--- config.mk ---
export PLATFORM = ihp-sg13g2
export DESIGN_NAME = fm_coord_gen
export DESIGN_NICKNAME = d
export VERILOG_FILES = /design/src/rtl/fm_coord_gen_pkg.sv /design/src/rtl/fm_axis_counter.sv /design/src/rtl/fm_coord_gen.sv
export SDC_FILE = /design/constraint.sdc
export NUM_CORES = 1
export LEC_CHECK = 0
export BUFFER_PORTS_ARGS = -buffer_cell sg13g2_buf_2
export CAP_MARGIN = 0
export CELL_PAD_IN_SITES_DETAIL_PLACEMENT = 1
export CELL_PAD_IN_SITES_GLOBAL_PLACEMENT = 1
export CORE_ASPECT_RATIO = 0.6
export CORE_MARGIN = 30
export CORE_UTILIZATION = 30
export CTS_CLUSTER_DIAMETER = 150
export DETAILED_ROUTE_END_ITERATION = 10
export PLACE_DENSITY_LB_ADDON = 0.1
export SYNTH_ARGS = -nofsm -noshare
export SYNTH_HDL_FRONTEND = slang
export SYNTH_HIERARCHICAL = 1
export SYNTH_SLANG_ARGS = --single-unit
--- constraint.sdc ---
create_clock -name clock -period 1.6 [get_ports clock]
set_clock_uncertainty 0.1 [all_clocks]
set_input_delay 0.4 -clock clock [delete_from_list [all_inputs] [get_ports clock]]
set_output_delay 0.4 -clock clock [all_outputs]
set_load 0.01 [all_outputs]
--- src/rtl/fm_coord_gen_pkg.sv ---
// Shared widths and FSM encodings for the feature-map coordinate generator.
`timescale 1ns/1ps
package fm_coord_gen_pkg;

    localparam int X_COORD_WIDTH = 5;
    localparam int Y_COORD_WIDTH = 5;
    localparam int STRIDE_WIDTH  = 2;

    typedef enum logic [1:0] {
        FMCG_IDLE = 2'd0,
        FMCG_RUN  = 2'd1,
        FMCG_DONE = 2'd2
    } fmcg_state_e;

endpackage

--- src/rtl/fm_axis_counter.sv ---
// Single-axis coordinate counter: load-zero, step-by-stride, and a widened
// "next step would pass the last index" flag that cannot be fooled by wrap.
`timescale 1ns/1ps
module fm_axis_counter #(
    parameter int W  = 5,
    parameter int SW = 2
) (
    input  logic          clock,
    input  logic          reset,
    input  logic          load,
    input  logic          clear,
    input  logic          step,
    input  logic [W-1:0]  cfg_last,
    input  logic [SW-1:0] cfg_stride,
    output logic [W-1:0]  coord,
    output logic          next_exceeds
);

    logic [W-1:0]  coord_q, coord_d;
    logic [W-1:0]  last_q, last_d;
    logic [SW-1:0] stride_q, stride_d;
    logic [W:0]    next_wide;

    always_comb begin
        // One extra bit so x_last = all-ones still terminates cleanly.
        next_wide    = {1'b0, coord_q} + (W+1)'(stride_q);
        next_exceeds = next_wide > {1'b0, last_q};

        coord_d  = coord_q;
        last_d   = last_q;
        stride_d = stride_q;
        if (load) begin
            coord_d  = '0;
            last_d   = cfg_last;
            stride_d = cfg_stride;
        end else if (clear) begin
            coord_d = '0;
        end else if (step) begin
            coord_d = next_wide[W-1:0];
        end
    end

    always_ff @(posedge clock or posedge reset) begin
        if (reset) begin
            coord_q  <= '0;
            last_q   <= '0;
            stride_q <= '0;
        end else begin
            coord_q  <= coord_d;
            last_q   <= last_d;
            stride_q <= stride_d;
        end
    end

    assign coord = coord_q;

endmodule

--- src/rtl/fm_coord_gen.sv ---
// Raster-scan (x, y) coordinate generator with valid/ready output, stride and
// row/frame-end flags; holds the FSM and handshake around two axis counters.
`timescale 1ns/1ps
module fm_coord_gen
    import fm_coord_gen_pkg::*;
#(
    parameter int X_W  = X_COORD_WIDTH,
    parameter int Y_W  = Y_COORD_WIDTH,
    parameter int S_W  = STRIDE_WIDTH
) (
    input  logic           clock,
    input  logic           reset,
    input  logic           start,
    input  logic [X_W-1:0] cfg_x_last,
    input  logic [Y_W-1:0] cfg_y_last,
    input  logic [S_W-1:0] cfg_stride,
    input  logic           coord_ready,
    output logic           coord_valid,
    output logic [X_W-1:0] x_coord,
    output logic [Y_W-1:0] y_coord,
    output logic           row_last,
    output logic           frame_last,
    output logic           busy,
    output logic           done
);

    fmcg_state_e    state_q, state_d;
    logic           accept;
    logic           cfg_load;
    logic           x_step, x_clear, y_step, y_clear;
    logic           x_exceeds, y_exceeds;
    logic [S_W-1:0] stride_eff;

    assign stride_eff = (cfg_stride == '0) ? S_W'(1) : cfg_stride;

    fm_axis_counter #(.W(X_W), .SW(S_W)) u_x_cnt (
        .clock        (clock),
        .reset        (reset),
        .load         (cfg_load),
        .clear        (x_clear),
        .step         (x_step),
        .cfg_last     (cfg_x_last),
        .cfg_stride   (stride_eff),
        .coord        (x_coord),
        .next_exceeds (x_exceeds)
    );

    fm_axis_counter #(.W(Y_W), .SW(S_W)) u_y_cnt (
        .clock        (clock),
        .reset        (reset),
        .load         (cfg_load),
        .clear        (y_clear),
        .step         (y_step),
        .cfg_last     (cfg_y_last),
        .cfg_stride   (stride_eff),
        .coord        (y_coord),
        .next_exceeds (y_exceeds)
    );

    assign coord_valid = (state_q == FMCG_RUN);
    assign busy        = (state_q != FMCG_IDLE);
    assign done        = (state_q == FMCG_DONE);
    assign row_last    = coord_valid && x_exceeds;
    assign frame_last  = row_last && y_exceeds;
    assign accept      = coord_valid && coord_ready;

    always_comb begin
        state_d  = state_q;
        cfg_load = 1'b0;
        x_step   = 1'b0;
        x_clear  = 1'b0;
        y_step   = 1'b0;
        y_clear  = 1'b0;
        case (state_q)
            FMCG_IDLE: begin
                if (start) begin
                    cfg_load = 1'b1;
                    state_d  = FMCG_RUN;
                end
            end
            FMCG_RUN: begin
                if (accept) begin
                    if (!row_last) begin
                        x_step = 1'b1;
                    end else if (!frame_last) begin
                        x_clear = 1'b1;
                        y_step  = 1'b1;
                    end else begin
                        // Park both axes at zero so the idle outputs are clean.
                        x_clear = 1'b1;
                        y_clear = 1'b1;
                        state_d = FMCG_DONE;
                    end
                end
            end
            FMCG_DONE: begin
                state_d = FMCG_IDLE;
            end
            default: begin
                state_d = FMCG_IDLE;
            end
        endcase
    end

    always_ff @(posedge clock or posedge reset) begin
        if (reset) begin
            state_q <= FMCG_IDLE;
        end else begin
            state_q <= state_d;
        end
    end

endmodule

--- ihp-sg13g2_excerpts/config.mk ---
# Excerpt of ihp-sg13g2/config.mk
# A value set with ?= is a default, which the design's own settings replace.
export DONT_USE_CELLS += \
sg13g2_lgcp_1 \
sg13g2_sighold \
sg13g2_slgcp_1 \
sg13g2_dfrbp_2
export IO_PLACER_V ?= Metal2
export IO_PLACER_H ?= Metal3
export MIN_ROUTING_LAYER    ?= Metal2
export MAX_ROUTING_LAYER    ?= Metal5
--- ihp-sg13g2_excerpts/tech.lef ---
# Excerpt of ihp-sg13g2/lef/sg13g2_tech.lef
LAYER Metal2
  TYPE ROUTING ;
  DIRECTION VERTICAL ;
  PITCH 0.48 ;
  WIDTH 0.20 ;
END Metal2
LAYER Metal3
  TYPE ROUTING ;
  DIRECTION HORIZONTAL ;
  PITCH 0.42 ;
  WIDTH 0.20 ;
END Metal3
LAYER Metal4
  TYPE ROUTING ;
  DIRECTION VERTICAL ;
  PITCH 0.48 ;
  WIDTH 0.20 ;
END Metal4
LAYER Metal5
  TYPE ROUTING ;
  DIRECTION HORIZONTAL ;
  PITCH 0.42 ;
  WIDTH 0.20 ;
END Metal5
# Excerpt of ihp-sg13g2/lef/sg13g2_stdcell.lef
SITE CoreSite
  CLASS CORE ;
  SIZE 0.48 BY 3.78 ;
END CoreSite
--- ihp-sg13g2_excerpts/setRC.tcl ---
# Excerpt of ihp-sg13g2/setRC.tcl
# Resistance in kohm and capacitance in pF, per um of wire. Final timing uses extracted values instead.
set_layer_rc -layer Metal2 -resistance 2.53519E-03 -capacitance 1.69121E-04
set_layer_rc -layer Metal3 -resistance 1.54329E-03 -capacitance 1.82832E-04
set_layer_rc -layer Metal4 -resistance 6.31424E-04 -capacitance 1.66454E-04
set_layer_rc -layer Metal5 -resistance 6.84051E-04 -capacitance 8.57431E-05
set_wire_rc -signal -resistance 2.07259E-03 -capacitance 1.73072E-04
set_wire_rc -clock -resistance 2.48603E-03 -capacitance 1.44812E-04
--- ihp-sg13g2_excerpts/cells.lib ---
/* Parts of the Liberty data used for synthesis and timing (excerpt, values as in the source). It
   holds, for a selection of cell families, the type with the most total area after synthesis of run
   1. Some cells of the worst setup path after synthesis of run 1 are included. Delay tables are
   given for some arcs of that path. Everything else is left out. */
/* ihp-sg13g2/lib/sg13g2_stdcell_typ_1p20V_25C.lib */
library (sg13g2_stdcell_typ_1p20V_25C) {
  delay_model : table_lookup;
  capacitive_load_unit (1,pf);
  leakage_power_unit : "1pW";
  time_unit : "1ns";
  voltage_unit : "1V";
  nom_temperature : 25;
  nom_voltage : 1.2;
  operating_conditions (sg13g2_stdcell_typ_1p20V_25C) {
    process : 1;
    temperature : 25;
    voltage : 1.2;
  }
  lu_table_template (TIMING_DELAY_7x7ds1) {
    variable_1 : input_net_transition;
    variable_2 : total_output_net_capacitance;
  }
  cell (sg13g2_and3_1) {
    area : 12.7008;
    pin (X) {
      direction : "output";
      function : "(A*B*C)";
      timing () {
        related_pin : "A";
        timing_sense : positive_unate;
        timing_type : combinational;
        cell_rise (TIMING_DELAY_7x7ds1) {
          index_1 ("0.0186, 0.0966, 0.174, 0.3294, 0.6408, 1.263, 2.5074");
          index_2 ("0.001, 0.0234, 0.039, 0.0648, 0.108, 0.18, 0.3");
          values ( \
            "0.0899004, 0.165508, 0.209471, 0.281288, 0.400776, 0.599982, 0.93139", \
            "0.1217, 0.197818, 0.242069, 0.313883, 0.43344, 0.632438, 0.963896", \
            "0.144849, 0.222502, 0.266775, 0.338806, 0.458543, 0.657591, 0.989024", \
            "0.178454, 0.258423, 0.302779, 0.374426, 0.494357, 0.693771, 1.02473", \
            "0.226037, 0.313478, 0.357944, 0.429448, 0.548757, 0.747438, 1.07902", \
            "0.290366, 0.391842, 0.437284, 0.509197, 0.628273, 0.826591, 1.15729", \
            "0.379862, 0.503933, 0.553789, 0.627627, 0.746553, 0.945485, 1.27672" \
          );
        }
      }
    }
    pin (A) {
      direction : "input";
      capacitance : 0.00253572;
    }
    pin (B) {
      direction : "input";
      capacitance : 0.00251441;
    }
    pin (C) {
      direction : "input";
      capacitance : 0.00252248;
    }
  }
  cell (sg13g2_dfrbpq_1) {
    area : 48.9888;
    cell_leakage_power : 510.516;
    pin (Q) {
      direction : "output";
      function : "IQ";
    }
    pin (CLK) {
      direction : "input";
      capacitance : 0.00276968;
    }
    pin (D) {
      direction : "input";
      capacitance : 0.00141962;
    }
    pin (RESET_B) {
      direction : "input";
      capacitance : 0.00508666;
    }
    ff (IQ,IQN) {
      clear : "RESET_B'";
      clocked_on : "CLK";
      next_state : "D";
    }
  }
  cell (sg13g2_nand2_1) {
    area : 7.2576;
    pin (Y) {
      direction : "output";
      function : "!(A*B)";
      timing () {
        related_pin : "A";
        timing_sense : negative_unate;
        timing_type : combinational;
        cell_fall (TIMING_DELAY_7x7ds1) {
          index_1 ("0.0186, 0.0966, 0.174, 0.3294, 0.6408, 1.263, 2.5074");
          index_2 ("0.001, 0.0234, 0.039, 0.0648, 0.108, 0.18, 0.3");
          values ( \
            "0.0301493, 0.124142, 0.187883, 0.29313, 0.469409, 0.762919, 1.25192", \
            "0.0529312, 0.165599, 0.230177, 0.335584, 0.511926, 0.805905, 1.2946", \
            "0.0657727, 0.201198, 0.27019, 0.377409, 0.55381, 0.84744, 1.33675", \
            "0.083334, 0.257155, 0.338092, 0.455491, 0.636576, 0.930417, 1.41947", \
            "0.108238, 0.339725, 0.442995, 0.58445, 0.789091, 1.09727, 1.58804", \
            "0.142924, 0.458353, 0.594399, 0.778627, 1.03151, 1.38982, 1.91688", \
            "0.191579, 0.617376, 0.80621, 1.05328, 1.38733, 1.84044, 2.47157" \
          );
        }
      }
    }
    pin (A) {
      direction : "input";
      capacitance : 0.00288593;
    }
    pin (B) {
      direction : "input";
      capacitance : 0.00297812;
    }
  }
  cell (sg13g2_nor3_1) {
    area : 9.072;
    cell_leakage_power : 95.0841;
    pin (Y) {
      direction : "output";
      function : "!(A+B+C)";
    }
    pin (A) {
      direction : "input";
      capacitance : 0.00301098;
    }
    pin (B) {
      direction : "input";
      capacitance : 0.00302226;
    }
    pin (C) {
      direction : "input";
      capacitance : 0.00289876;
    }
  }
  cell (sg13g2_o21ai_1) {
    area : 9.072;
    cell_leakage_power : 126.64;
    pin (Y) {
      direction : "output";
      function : "!((A1+A2)*B1)";
    }
    pin (A1) {
      direction : "input";
      capacitance : 0.00337155;
    }
    pin (A2) {
      direction : "input";
      capacitance : 0.0033406;
    }
    pin (B1) {
      direction : "input";
      capacitance : 0.00320963;
    }
  }
}
Word level (Yosys, flattened, before mapping). Index checks and enable logic that the tools add are counted.

Add/sub/neg operators: 2. $lt $le $gt $ge: 2. Equality and inequality tests: 6. Multiplexer cells: 28. Reductions and logical operators: 9.

Operator list (count): $mux 5 (6); $mux 1 (16); $add 5x2->6 (2); $gt 6x5->1 (2); $mux 2 (5); $ne 2x1->1 const B (3); $reduce_bool 3->1 (2); $logic_not 2->1 (2); $pmux 2 s2 (1); $reduce_and 4->1 (1); $logic_and 1x1->1 (3); $eq 2x1->1 const B (1); $eq 2x2->1 const B (1); $ne 2x2->1 const B (1); $reduce_bool 2->1 (1).

Register bits after elaboration: 24. Input port bits: 16. Logic and storage cells: 53.

Depth between registers and ports, before layout. Gate-level depths: netlist of run 1.

Depth after elaboration: 11. Gate-level depth with buffers: 12. Depth with buffers taken out: 12.

By module. The synthesis of run 1 kept the hierarchy.

By module, submodules not included: fm_axis_counter (instances 2, cells each 75, area an instance 1222.9 um2, sequential area each 587.9 um2); fm_coord_gen (instances 1, cells each 21, area an instance 290.3 um2, sequential area each 98.0 um2).

Least setup slack after synthesis of run 1. Ideal clock, no wire load.

Kind: register to register. Start point: register u_x_cnt.coord_q[1], in the netlist u_x_cnt/coord[1]. End point: register u_y_cnt.coord_q[4], in the netlist u_y_cnt/coord[4]. Library setup time: 0.130 ns. Arrival time: 1.517 ns. Required time: 1.370 ns. Path slack: -0.147 ns. Stages on the path, launching flop included: 12. Buffers on the path: 0. Period minus slack after synthesis: 1.747 ns. Path through: dfrbpq_1 a22oi_1 nor3_2 and2_2 o21ai_1 and3_1 a21oi_1 nor3_1 and4_1 nand2_1 xor2_1 nor3_1.

RTL lines: from (decl) (RTL line fm_axis_counter.sv:19) `logic [W-1:0] coord_q, coord_d;`; from (signal assigned) (RTL line fm_axis_counter.sv:49) `coord_q <= coord_d;`; $add 5x2->6 * (RTL line fm_axis_counter.sv:26) `next_wide = {1'b0, coord_q} + (W+1)'(stride_q);`; $gt 6x5->1 * (RTL line fm_axis_counter.sv:27) `next_exceeds = next_wide > {1'b0, last_q};`; net x_exceeds (RTL line fm_coord_gen.sv:31) `logic x_exceeds, y_exceeds;`; $logic_and 1x1->1 * (RTL line fm_coord_gen.sv:63) `assign row_last = coord_valid && x_exceeds;`; $logic_and 1x1->1 (RTL line fm_coord_gen.sv:64) `assign frame_last = row_last && y_exceeds;`; $mux 1 (RTL line fm_coord_gen.sv:85) `end else if (!frame_last) begin`; $mux 1 * (RTL line fm_coord_gen.sv:83) `if (!row_last) begin`; $mux 1 * (RTL line fm_coord_gen.sv:82) `if (accept) begin`; $mux 1 * (RTL line fm_coord_gen.sv:74) `case (state_q)`; net y_step (RTL line fm_coord_gen.sv:30) `logic x_step, x_clear, y_step, y_clear;`; $reduce_bool 3->1 (no source line) *; to (signal assigned) (RTL line fm_axis_counter.sv:49); to (decl) (RTL line fm_axis_counter.sv:19).

The timed path passes the listed nets; every way through them passes the cells marked *. A chain may end at the register's enable or synchronous reset.

Worst setup path after layout of run 1.
Start point: register u_y_cnt.stride_q[1]. End point: output frame_last.

RTL lines: from (decl) (RTL line fm_axis_counter.sv:21) `logic [SW-1:0] stride_q, stride_d;`; from (signal assigned) (RTL line fm_axis_counter.sv:51) `stride_q <= stride_d;`; $add 5x2->6 (RTL line fm_axis_counter.sv:26); $gt 6x5->1 (RTL line fm_axis_counter.sv:27); net y_exceeds (RTL line fm_coord_gen.sv:31); $logic_and 1x1->1 (RTL line fm_coord_gen.sv:64); to (decl) (RTL line fm_coord_gen.sv:22) `output logic frame_last,`.

The timed path passes the listed nets, and every way through them passes these cells.

The excerpt's cells in the synthesized netlist of run 1.
Instances and area: dfrbpq_1 (count 26, total area 1273.7 um2); o21ai_1 (count 18, total area 163.3 um2); nor3_1 (count 17, total area 154.2 um2); nand2_1 (count 20, total area 145.2 um2); and3_1 (count 4, total area 50.8 um2); types not in the excerpt (18) (count 86, total area 948.9 um2); total (count 171, total area 2736.0 um2).

Slew, load and delay along the worst setup path after synthesis of run 1. Ideal clock, no wire load.

Kind: register to register. Clock arrival at the launching flip-flop: 0.0000 ns.

Arc by arc: dfrbpq_1 (pins CLK to Q, transitions rise to fall, input slew 0.0000 ns, fanout 5, load capacitance 0.0274 pF, arc delay 0.2089 ns, arrival at the output 0.2089 ns); a22oi_1 (pins B2 to Y, transitions fall to rise, input slew 0.0905 ns, fanout 2, load capacitance 0.0087 pF, arc delay 0.1227 ns, arrival at the output 0.3316 ns); nor3_2 (pins C to Y, transitions rise to fall, input slew 0.1171 ns, fanout 5, load capacitance 0.0142 pF, arc delay 0.0706 ns, arrival at the output 0.4022 ns); and2_2 (pins B to X, transitions fall to fall, input slew 0.0484 ns, fanout 5, load capacitance 0.0168 pF, arc delay 0.1121 ns, arrival at the output 0.5142 ns); o21ai_1 (pins A1 to Y, transitions fall to rise, input slew 0.0423 ns, fanout 1, load capacitance 0.0025 pF, arc delay 0.0863 ns, arrival at the output 0.6005 ns); and3_1 (pins A to X, transitions rise to rise, input slew 0.0651 ns, fanout 2, load capacitance 0.0087 pF, arc delay 0.1348 ns, arrival at the output 0.7354 ns); a21oi_1 (pins B1 to Y, transitions rise to fall, input slew 0.0543 ns, fanout 1, load capacitance 0.0030 pF, arc delay 0.0380 ns, arrival at the output 0.7734 ns); nor3_1 (pins A to Y, transitions fall to rise, input slew 0.0451 ns, fanout 8, load capacitance 0.0202 pF, arc delay 0.2564 ns, arrival at the output 1.0298 ns); and4_1 (pins A to X, transitions rise to rise, input slew 0.2856 ns, fanout 5, load capacitance 0.0148 pF, arc delay 0.2480 ns, arrival at the output 1.2778 ns); nand2_1 (pins A to Y, transitions rise to fall, input slew 0.0886 ns, fanout 1, load capacitance 0.0050 pF, arc delay 0.0706 ns, arrival at the output 1.3484 ns); xor2_1 (pins B to X, transitions fall to fall, input slew 0.0532 ns, fanout 1, load capacitance 0.0028 pF, arc delay 0.0998 ns, arrival at the output 1.4482 ns); nor3_1 (pins C to Y, transitions fall to rise, input slew 0.0505 ns, fanout 1, load capacitance 0.0014 pF, arc delay 0.0689 ns, arrival at the output 1.5171 ns).

Arrival time: 1.5171 ns. Required time: 1.3703 ns. Path slack: -0.1469 ns.

==> results of run 1 <==
-- metal layers --
| layer | wire length (um) | part of all wire |
|---|---|---|
| Metal2 | 3290 | 0.50 |
| Metal3 | 3270 | 0.50 |
| Metal4 | 34 | 0.0052 |
| Metal5 | 0 | 0 |
-- cell families after synthesis --
kind of cell	count (synthesis)
xor+xnor	16
buf+inv	19
simple gates	74
flops	26
mux	8
compound gates	28
-- cell usage in the layout, fill, tap and decap left out, types with 7 or more instances in the layout --
| master | instances |
|---|---|
| sg13g2_inv_1 | 17 |
| sg13g2_dfrbpq_1 | 19 |
| sg13g2_xor2_1 | 8 |
| sg13g2_nand2_1 | 18 |
| sg13g2_dfrbpq_2 | 7 |
| sg13g2_nor2_1 | 8 |
| sg13g2_buf_2 | 36 |
| sg13g2_nor3_1 | 14 |
| sg13g2_buf_1 | 41 |
| sg13g2_xnor2_1 | 8 |
| sg13g2_o21ai_1 | 18 |
| sg13g2_a21oi_1 | 7 |
| sg13g2_mux2_1 | 8 |
-- sequential cells by signal (all words and copies together), names as in the netlist --
name	cells
u_x_cnt/stride_q	2
u_x_cnt/last_q	5
u_y_cnt/coord	5
u_y_cnt/stride_q	2
state_q	2
u_y_cnt/last_q	5
u_x_cnt/coord	5
-- per-stage QoR --
stage / instance area (sq um) / power (mW) / cells
final: 3520 / 3.28 / 253
after global routing: 3520 / 3.52 / 253
after CTS: 3450 / 3.17 / 251
after detailed placement: 3310 / 2.82 / 239
after global placement: 3310 / 2.80 / 239
after floorplan: 2760 / 2.29 / 171
-- worst reg2reg max path: stages (launching register included) --
cell	delay (ps)
sg13g2_dfrbpq_2	210
sg13g2_a22oi_1	130
sg13g2_buf_1	110
sg13g2_nor2_2	40
sg13g2_xnor2_1	100
sg13g2_o21ai_1	50
sg13g2_and3_2	180
sg13g2_nor4_2	50
sg13g2_nor3_2	150
sg13g2_buf_2	130
sg13g2_buf_8	70
sg13g2_and4_2	190
sg13g2_nand2_1	80
sg13g2_xor2_1	110
sg13g2_nor3_1	80
-- area by class of cell --
type,count,area [sq um]
clock buffer,6,79.8
clock inverter,2,10.9
fill,650,5310
inverter,15,81.6
multi-input combinational,126,1400
sequential,26,1290
timing repair buffer,78,664
-- worst max-delay path by stage --
stage / start / to
after floorplan: u_x_cnt/coord[1] / u_y_cnt/coord[4]
after global placement: u_x_cnt/stride_q[0] / frame_last
after detailed placement: u_x_cnt/stride_q[0] / u_y_cnt/coord[4]
after CTS: u_x_cnt/stride_q[0] / frame_last
after global routing: u_x_cnt/coord[1] / frame_last
final: u_y_cnt/stride_q[1] / frame_last
-- report_power, final --
group          internal [mW]  switching [mW]  total [mW]
Clock                  0.127           0.155       0.282
Combinational          0.772           0.771        1.54
Sequential              1.29           0.161        1.46
-- repair_timing --
| action | CTS | global route |
|---|---|---|
| pin swaps | 5 | 10 |
| setup buffers | 4 | 3 |
| resized for setup | 6 | 12 |
| endpoints found under the setup margin | 14 | 14 |
==> impl_metrics.toml, run 1 <==
[setup_path]
crit_path_cell_trace = "buf_1 -> xor2_1 -> nand2b_1 -> nand3b_1 -> o21ai_1 -> and3_2 -> nor4_2 -> nor3_2 -> and3_1 -> buf_2"
r2r.worst_path.cells = 14
worstPathRequired_ps = 1100
r2r_setup_slack_ps = -290
critPathLaunchType = "register"
worstPathBufferInverterCount = 2
critical-path-max-stage-delay_ps = 210
timing_worst_setup_path_type = "reg -> out"
path_max_fanout = 4
cp-end-kind = "output port"
r2r-end = "u_y_cnt/coord[1]"
critPathSlowestCell = "sg13g2_dfrbpq_2"
arrival_time_at_the_worst_endpoint_ps = 1450
worst_path_dominant_cell_family = "simple AND/OR/NAND/NOR gates"
timing.rr.start = "u_x_cnt/coord[0]"
critical_path_depth = 10

[floorplanning]
die_h_um = 134
placementRows = 19
fp.dieW_um = 183
n_tap_cell = 0
start_util = 0.310
fp.dieArea_sq_mm = 0.0246
boundaryPins = 31
floorplan.core_area_sq_mm = 0.00883

[routing]
detailroute.via_count = 1439
drc_errors = 0
avgRoutedWirePerCell_um = 26.1
viasPerCell = 5.69
drtIter0Drc = 56
detail-route-antenna-nets = 0
finalWirelength_um = 6600
drt-pass1-iter-count = 4

[clock_tree]
cts.hold.buffers_added = 0
ctsHtreeMaxLevel = 2
cts_root_buf = "sg13g2_buf_4"
clockBufferDepth = 2
clk_pin_slew_ps = 50
numCtsBuffers = 5
clkSinkCount = 26
clkLatencyLatePin_ps = 200
cts_tree = "done"

[place]
io_buffer_count = 30
dp_slack_ps = -282
place_congestion = 0.516
detailed_place_hpwl_um = 5180

[synth]
synth_top_flop_cell = "sg13g2_dfrbpq_1"
post_synth_main_area_contributors = "sg13g2_dfrbpq_1 47%, sg13g2_o21ai_1 6.0%, sg13g2_nor3_1 5.6%, sg13g2_mux2_1 5.3%, sg13g2_nand2_1 5.3%"
synthXorXnorAreaFrac = 0.0849
synth-compound-area-share = 0.0941
netlist-cell-type-count = 23
synth_simple_gate_area_frac = 0.262
yosysMostFrequentCell = "sg13g2_dfrbpq_1"
avgSynthCellArea_sq_um = 16.0
synth_fp_nets = 187
synth_seq_area_share = 0.466
netlist_instances = 171
synth_seq_cells = 26
synth_area_sq_mm = 0.00274
synth_comb_area_leader = "simple AND/OR/NAND/NOR gates"
synth_top_cells_by_count = "26 x sg13g2_dfrbpq_1, 20 x sg13g2_nand2_1, 18 x sg13g2_o21ai_1"
synth_mux_area_frac = 0.0531
synth-warning-count = 5
netlist.top_cell.by_area = "sg13g2_dfrbpq_1"
synth.top_cell.area_share = 0.466

[sta]
setup_viol = 14
final_max_slew_viol_count = 0
timing.final.crit_period_ps = 1950
period_share = 1.22
number_of_max_fanout_violations_in_the_final_report = 0
rsz0062_at_grt = "yes"
max_slew_margin = 0.922
hold_violations = 0
worst_pin_slew_ps = 197
worst_slack_ps = -347
finalHoldWorstSlack_ps = 233
fmax_mhz = 514
totalNegativeSetupSlack_ps = -3450

[min_path]
min_to = "state_q[0]"
timing.hold.worst.start = "state_q[1]"
hold_depth = 1
worst_hold_path_type = "reg -> reg"

[global_routing]
grt_use_total = 0.0366
grt_antenna_before_repair = 0
largest_net_degree_at_the_start_of_global_routing = 9
first_global_vias = 1622
gr-usage-metal4 = 0
grt_remaining_overflow = 0
first_pass_grt_wire_length_um = 10200
grtUsagemetal3 = 0.0692
gr-usage-metal2 = 0.0778
globalRoute.busiestLayer = "Metal2"

[run_status]
violated_checks = "negative setup slack"
outcome = "complete, but fails checks"

[final_layout]
area.growth.synth_to_final_pct = 28.6
antenna-diode-count = 0
drive_gt1_frac = 0.277
layout_utilization = 0.399
nets = 268

[power_and_ir_drop]
peakVddDrop_mv = 15.3
power_density_mw_per_mm2 = 932
power.leakage_nw = 325

[job]
max_cap_violations = 0
Power figures use the tool's default switching activity.
==> inputs of run 2 (changes only) <==
- BUFFER_PORTS_ARGS: -buffer_cell sg13g2_buf_2 -> not set
- DONT_BUFFER_PORTS: not set -> 1
==> impl_metrics.toml, run 2 (synthesis gave the netlist of run 1 again) <==
[run_status]
outcome = "complete, but fails checks"
violated_checks = "negative setup slack"

[sta]
worst_pin_slew_ps = 246
timing.final.crit_period_ps = 1900
period_share = 1.19
max_slew_margin = 0.902
totalNegativeSetupSlack_ps = -2860
setup_viol = 12
rsz0062_at_grt = "yes"
hold_violations = 0
fmax_mhz = 525
worst_slack_ps = -305
number_of_max_fanout_violations_in_the_final_report = 0
final_max_slew_viol_count = 0

[global_routing]
first_global_vias = 1499
first_pass_grt_wire_length_um = 9620
largest_net_degree_at_the_start_of_global_routing = 9
grt_antenna_before_repair = 0
grt_use_total = 0.0346
grt_remaining_overflow = 0

[setup_path]
timing_worst_setup_path_type = "reg -> out"
crit_path_cell_trace = "a22oi_1 -> nor3_2 -> and2_2 -> buf_1 -> nand3b_1 -> a21oi_2 -> nor3_2 -> and3_2"
worstPathRequired_ps = 1100
critPathSlowestCell = "sg13g2_dfrbpq_2"
cp-end-kind = "output port"
r2r-end = "u_x_cnt/coord[2]"
worst_path_most_repeated_cell = "sg13g2_nor3_2"
arrival_time_at_the_worst_endpoint_ps = 1400
path_max_fanout = 5
r2r.worst_path.cells = 14
r2r_setup_slack_ps = -260
worst_path_dominant_cell_family = "simple AND/OR/NAND/NOR gates"
worstPathBufferInverterCount = 1
critical-path-max-stage-delay_ps = 220
critPathLaunchType = "register"
timing.rr.start = "u_x_cnt/coord[1]"

[power_and_ir_drop]
peakVddDrop_mv = 6.56
power.leakage_nw = 340
power_density_mw_per_mm2 = 951

[place]
dp_slack_ps = -280
dp_cells = 210
io_buffer_count = 0
detailed_place_hpwl_um = 4870
place_congestion = 0.515

[routing]
metal4_length_um = 10
detailroute.via_count = 1320
detail-route-antenna-nets = 0
avgRoutedWirePerCell_um = 27.3
drt-pass1-iter-count = 4
viasPerCell = 5.81
drc_errors = 0
wire_length_on_metal2_um = 2990
finalWirelength_um = 6200
wl_metal3_um = 3200
drtIter0Drc = 52

[final_layout]
post_layout_nonfiller_instances = 227
mostFrequentLayoutCell = "sg13g2_buf_1"
final_cell_mix = "46 x sg13g2_buf_1, 18 x sg13g2_dfrbpq_1, 18 x sg13g2_o21ai_1"
drive_gt1_frac = 0.203
fillerInstances = 650
area.growth.synth_to_final_pct = 19.4
antenna-diode-count = 0
nets = 242

[floorplanning]
boundaryPins = 31
placementRows = 19
fp.dieW_um = 183
n_tap_cell = 0
floorplan.core_area_sq_mm = 0.00883
die_h_um = 134
fp.dieArea_sq_mm = 0.0246
start_util = 0.310

[clock_tree]
cts_tree = "done"
ctsHtreeMaxLevel = 2
clockBufferDepth = 2
numCtsBuffers = 5
cts_root_buf = "sg13g2_buf_4"
clkLatencyLatePin_ps = 200
clk_pin_slew_ps = 60
cts.hold.buffers_added = 0
clkSinkCount = 26

[min_path]
min_to = "u_x_cnt/last_q[3]"
hold_depth = 2
worst_hold_path_type = "in -> reg"
timing.hold.worst.start = "cfg_x_last[3]"

[job]
max_cap_violations = 0
==> run 2: cell types whose count changed in the layout (fill, tap and decap cells not counted), sizes merged <==
cell | previous run | this run
buf | 84 | 58
==> run 2: how the worst max path moves through the flow <==
stage | depth (start not counted) | endpoint | from
5_1_grt | 8 | frame_last | u_x_cnt/stride_q[0]
4_1_cts | 9 | frame_last | u_y_cnt/stride_q[0]
2_1_floorplan | 11 | u_y_cnt/coord[4] | u_x_cnt/coord[1]
3_3_place_gp | 11 | u_y_cnt/coord[4] | u_x_cnt/coord[1]
3_5_place_dp | 11 | u_y_cnt/coord[4] | u_x_cnt/stride_q[0]
6_report | 8 | frame_last | u_x_cnt/coord[1]
==> run 2: per-stage QoR <==
stage	total power [mW]	utilization	area, sq um	hold slack, ps
final	3.11	0.370	3270	196
after global routing	3.34	0.370	3270	184
after CTS	3.11	0.367	3240	185
after detailed placement	2.70	0.346	3050	204
after global placement	2.69	0.346	3050	188
after floorplan	2.29	-	2760	170
==> run 2: power by group <==
part | switching, mW | internal (mW)
Combinational | 0.721 | 0.643
Clock | 0.158 | 0.127
Sequential | 0.161 | 1.30
==> run 2: repair_timing <==
action | in CTS | in global routing
setup buffers | 6 | 3
resized for setup | 17 | 5
pin swaps | 12 | 9
gates cloned | 0 | 0
endpoints found under the setup margin | 13 | 14
==> run 2: per-layer routing <==
metal | part of all wire | global-route usage | vias to the layer above
Metal2 | 0.48 | 0.0756 | 608
Metal4 | 0.0016 | 0 | 0
Metal1 | - | - | 710
Metal3 | 0.52 | 0.0640 | 2
Metal5 | 0 | 0 | -
==> run 2: worst reg2reg max path, delay by kind of cell, from the launching register on <==
family	cells	stage delay, ps
and+or+nand+nor	9	970
DFF	1	220
AOI/OAI and AO/OA	2	180
buffers and inverters	2	160
xor gates and xnor gates	1	90
==> run 2: area by class of cell <==
| cell class | instances | area (sq um) | share of cell area |
|---|---|---|---|
| timing repair buffer | 52 | 390 | 0.119 |
| multi-input combinational | 126 | 1420 | 0.433 |
| sequential | 26 | 1290 | 0.394 |
| clock buffer | 6 | 79.8 | 0.0244 |
| clock inverter | 2 | 10.9 | 0.00333 |
| inverter | 15 | 81.6 | 0.0250 |
==> inputs of run 3 (changes only) <==
- SETUP_SLACK_MARGIN: not set -> 0.3
==> impl_metrics.toml, run 3 (synthesis gave the netlist of run 1 again) <==
[run_status]
outcome = "complete, but fails checks"
violated_checks = "negative setup slack"

[floorplanning]
die_h_um = 134
n_tap_cell = 0
fp.dieW_um = 183
start_util = 0.310
placementRows = 19
floorplan.core_area_sq_mm = 0.00883
boundaryPins = 31
fp.dieArea_sq_mm = 0.0246

[final_layout]
antenna-diode-count = 0
area.growth.synth_to_final_pct = 18.8
nets = 237
fillerInstances = 645
final_cell_mix = "42 x sg13g2_buf_1, 19 x sg13g2_dfrbpq_1, 18 x sg13g2_o21ai_1"
layout_utilization = 0.368
mostFrequentLayoutCell = "sg13g2_buf_1"
final-seq-area_sq_mm = 0.00129
multi_input_comb_area_sq_mm = 0.00144
drive_gt1_frac = 0.221

[global_routing]
first_pass_grt_wire_length_um = 9450
grt_remaining_overflow = 0
grt_antenna_before_repair = 0
largest_net_degree_at_the_start_of_global_routing = 9
grt_use_total = 0.0344
first_global_vias = 1480

[clock_tree]
cts.hold.buffers_added = 0
clk_pin_slew_ps = 50
ctsHtreeMaxLevel = 2
clkSinkCount = 26
numCtsBuffers = 5
cts_tree = "done"
clkLatencyLatePin_ps = 200
cts_root_buf = "sg13g2_buf_4"
clockBufferDepth = 2

[sta]
worst_slack_ps = -306
fmax_mhz = 525
number_of_max_fanout_violations_in_the_final_report = 0
totalNegativeSetupSlack_ps = -2680
hold_violations = 0
setup_viol = 14
final_max_slew_viol_count = 0
max_slew_margin = 0.904
timing.final.crit_period_ps = 1910
finalHoldWorstSlack_ps = 195
rsz0062_at_grt = "yes"
worst_pin_slew_ps = 242
period_share = 1.19

[routing]
drtIter0Drc = 38
drt-pass1-iter-count = 4
detailroute.via_count = 1328
detail-route-antenna-nets = 0
finalWirelength_um = 6230
avgRoutedWirePerCell_um = 28.1
viasPerCell = 5.98
drc_errors = 0

[place]
detailed_place_hpwl_um = 4990
dp_slack_ps = -173
place_congestion = 0.515
io_buffer_count = 0

[min_path]
worst_hold_path_type = "in -> reg"
timing.hold.worst.start = "cfg_y_last[4]"
min_to = "u_y_cnt/last_q[4]"
hold_depth = 2

[power_and_ir_drop]
power_density_mw_per_mm2 = 956
peakVddDrop_mv = 7.78
power.leakage_nw = 341
post-layout-total-power_mw = 3.11

[setup_path]
worstPathBufferInverterCount = 0
worstPathRequired_ps = 1100
timing.rr.start = "u_x_cnt/coord[0]"
critPathSlowestCell = "sg13g2_dfrbpq_2"
critPathLaunchType = "register"
critical_path_depth = 8
crit_path_cell_trace = "nor2_1 -> o21ai_1 -> nand3b_1 -> o21ai_1 -> and3_2 -> nor4_2 -> nor3_2 -> and3_2"
path_max_fanout = 5
r2r-end = "u_y_cnt/coord[0]"
cp-end-kind = "output port"
r2r_setup_slack_ps = -290
critical-path-max-stage-delay_ps = 220
worst_path_dominant_cell_family = "simple AND/OR/NAND/NOR gates"
r2r.worst_path.cells = 13
timing_worst_setup_path_type = "reg -> out"
arrival_time_at_the_worst_endpoint_ps = 1410

[job]
max_cap_violations = 0
run 3: per-layer routing:
| metal | wire (um) | track usage |
|---|---|---|
| Metal4 | 52 | 0 |
| Metal3 | 3260 | 0.0664 |
| Metal2 | 2920 | 0.0714 |
| Metal5 | 0 | 0 |
run 3: cell type report:
cell class | count | share of cell area
multi-input cells | 126 | 0.443
flip-flops and latches | 26 | 0.396
repair buffers | 47 | 0.108
inverters | 15 | 0.0251
clock buffers | 6 | 0.0246
clock inverters | 2 | 0.00335
run 3: worst max-delay path by stage:
stage,from,to,slack (ps)
6_report,u_x_cnt/coord[0],frame_last,-310
2_1_floorplan,u_x_cnt/coord[1],u_y_cnt/coord[4],-20
3_5_place_dp,u_x_cnt/stride_q[0],u_y_cnt/coord[4],-170
5_1_grt,u_x_cnt/coord[1],frame_last,-420
3_3_place_gp,u_x_cnt/coord[1],u_y_cnt/coord[3],-160
4_1_cts,u_x_cnt/coord[0],frame_last,-310
run 3: timing repair:
item	in CTS	in global routing
resized for setup	14	6
pin swaps	11	9
setup buffers	3	1
endpoints found under the setup margin	14	25
run 3: metrics by stage:
stage / cell area, sq um / cells
floorplan: 2780 / 171
global placement: 3060 / 210
detailed placement: 3060 / 210
CTS: 3220 / 221
global route: 3250 / 222
finish: 3250 / 222
run 3: report_power, final:
part	total [mW]	switching [mW]	internal (mW)
registers	1.47	0.170	1.30
logic	1.36	0.726	0.632
clock network	0.282	0.155	0.127
run 3: worst reg2reg max path, stage by stage, from the launching register on:
cell and delay (ps):
sg13g2_dfrbpq_2 220, sg13g2_nor2_1 60, sg13g2_o21ai_1 120, sg13g2_nand3b_1 110, sg13g2_o21ai_1 130, sg13g2_and3_2 180
sg13g2_nor4_2 40, sg13g2_nor3_2 160, sg13g2_buf_1 110, sg13g2_buf_2 80, sg13g2_and4_2 220, sg13g2_nand2_2 70
sg13g2_xnor2_1 90, sg13g2_nor3_1 80
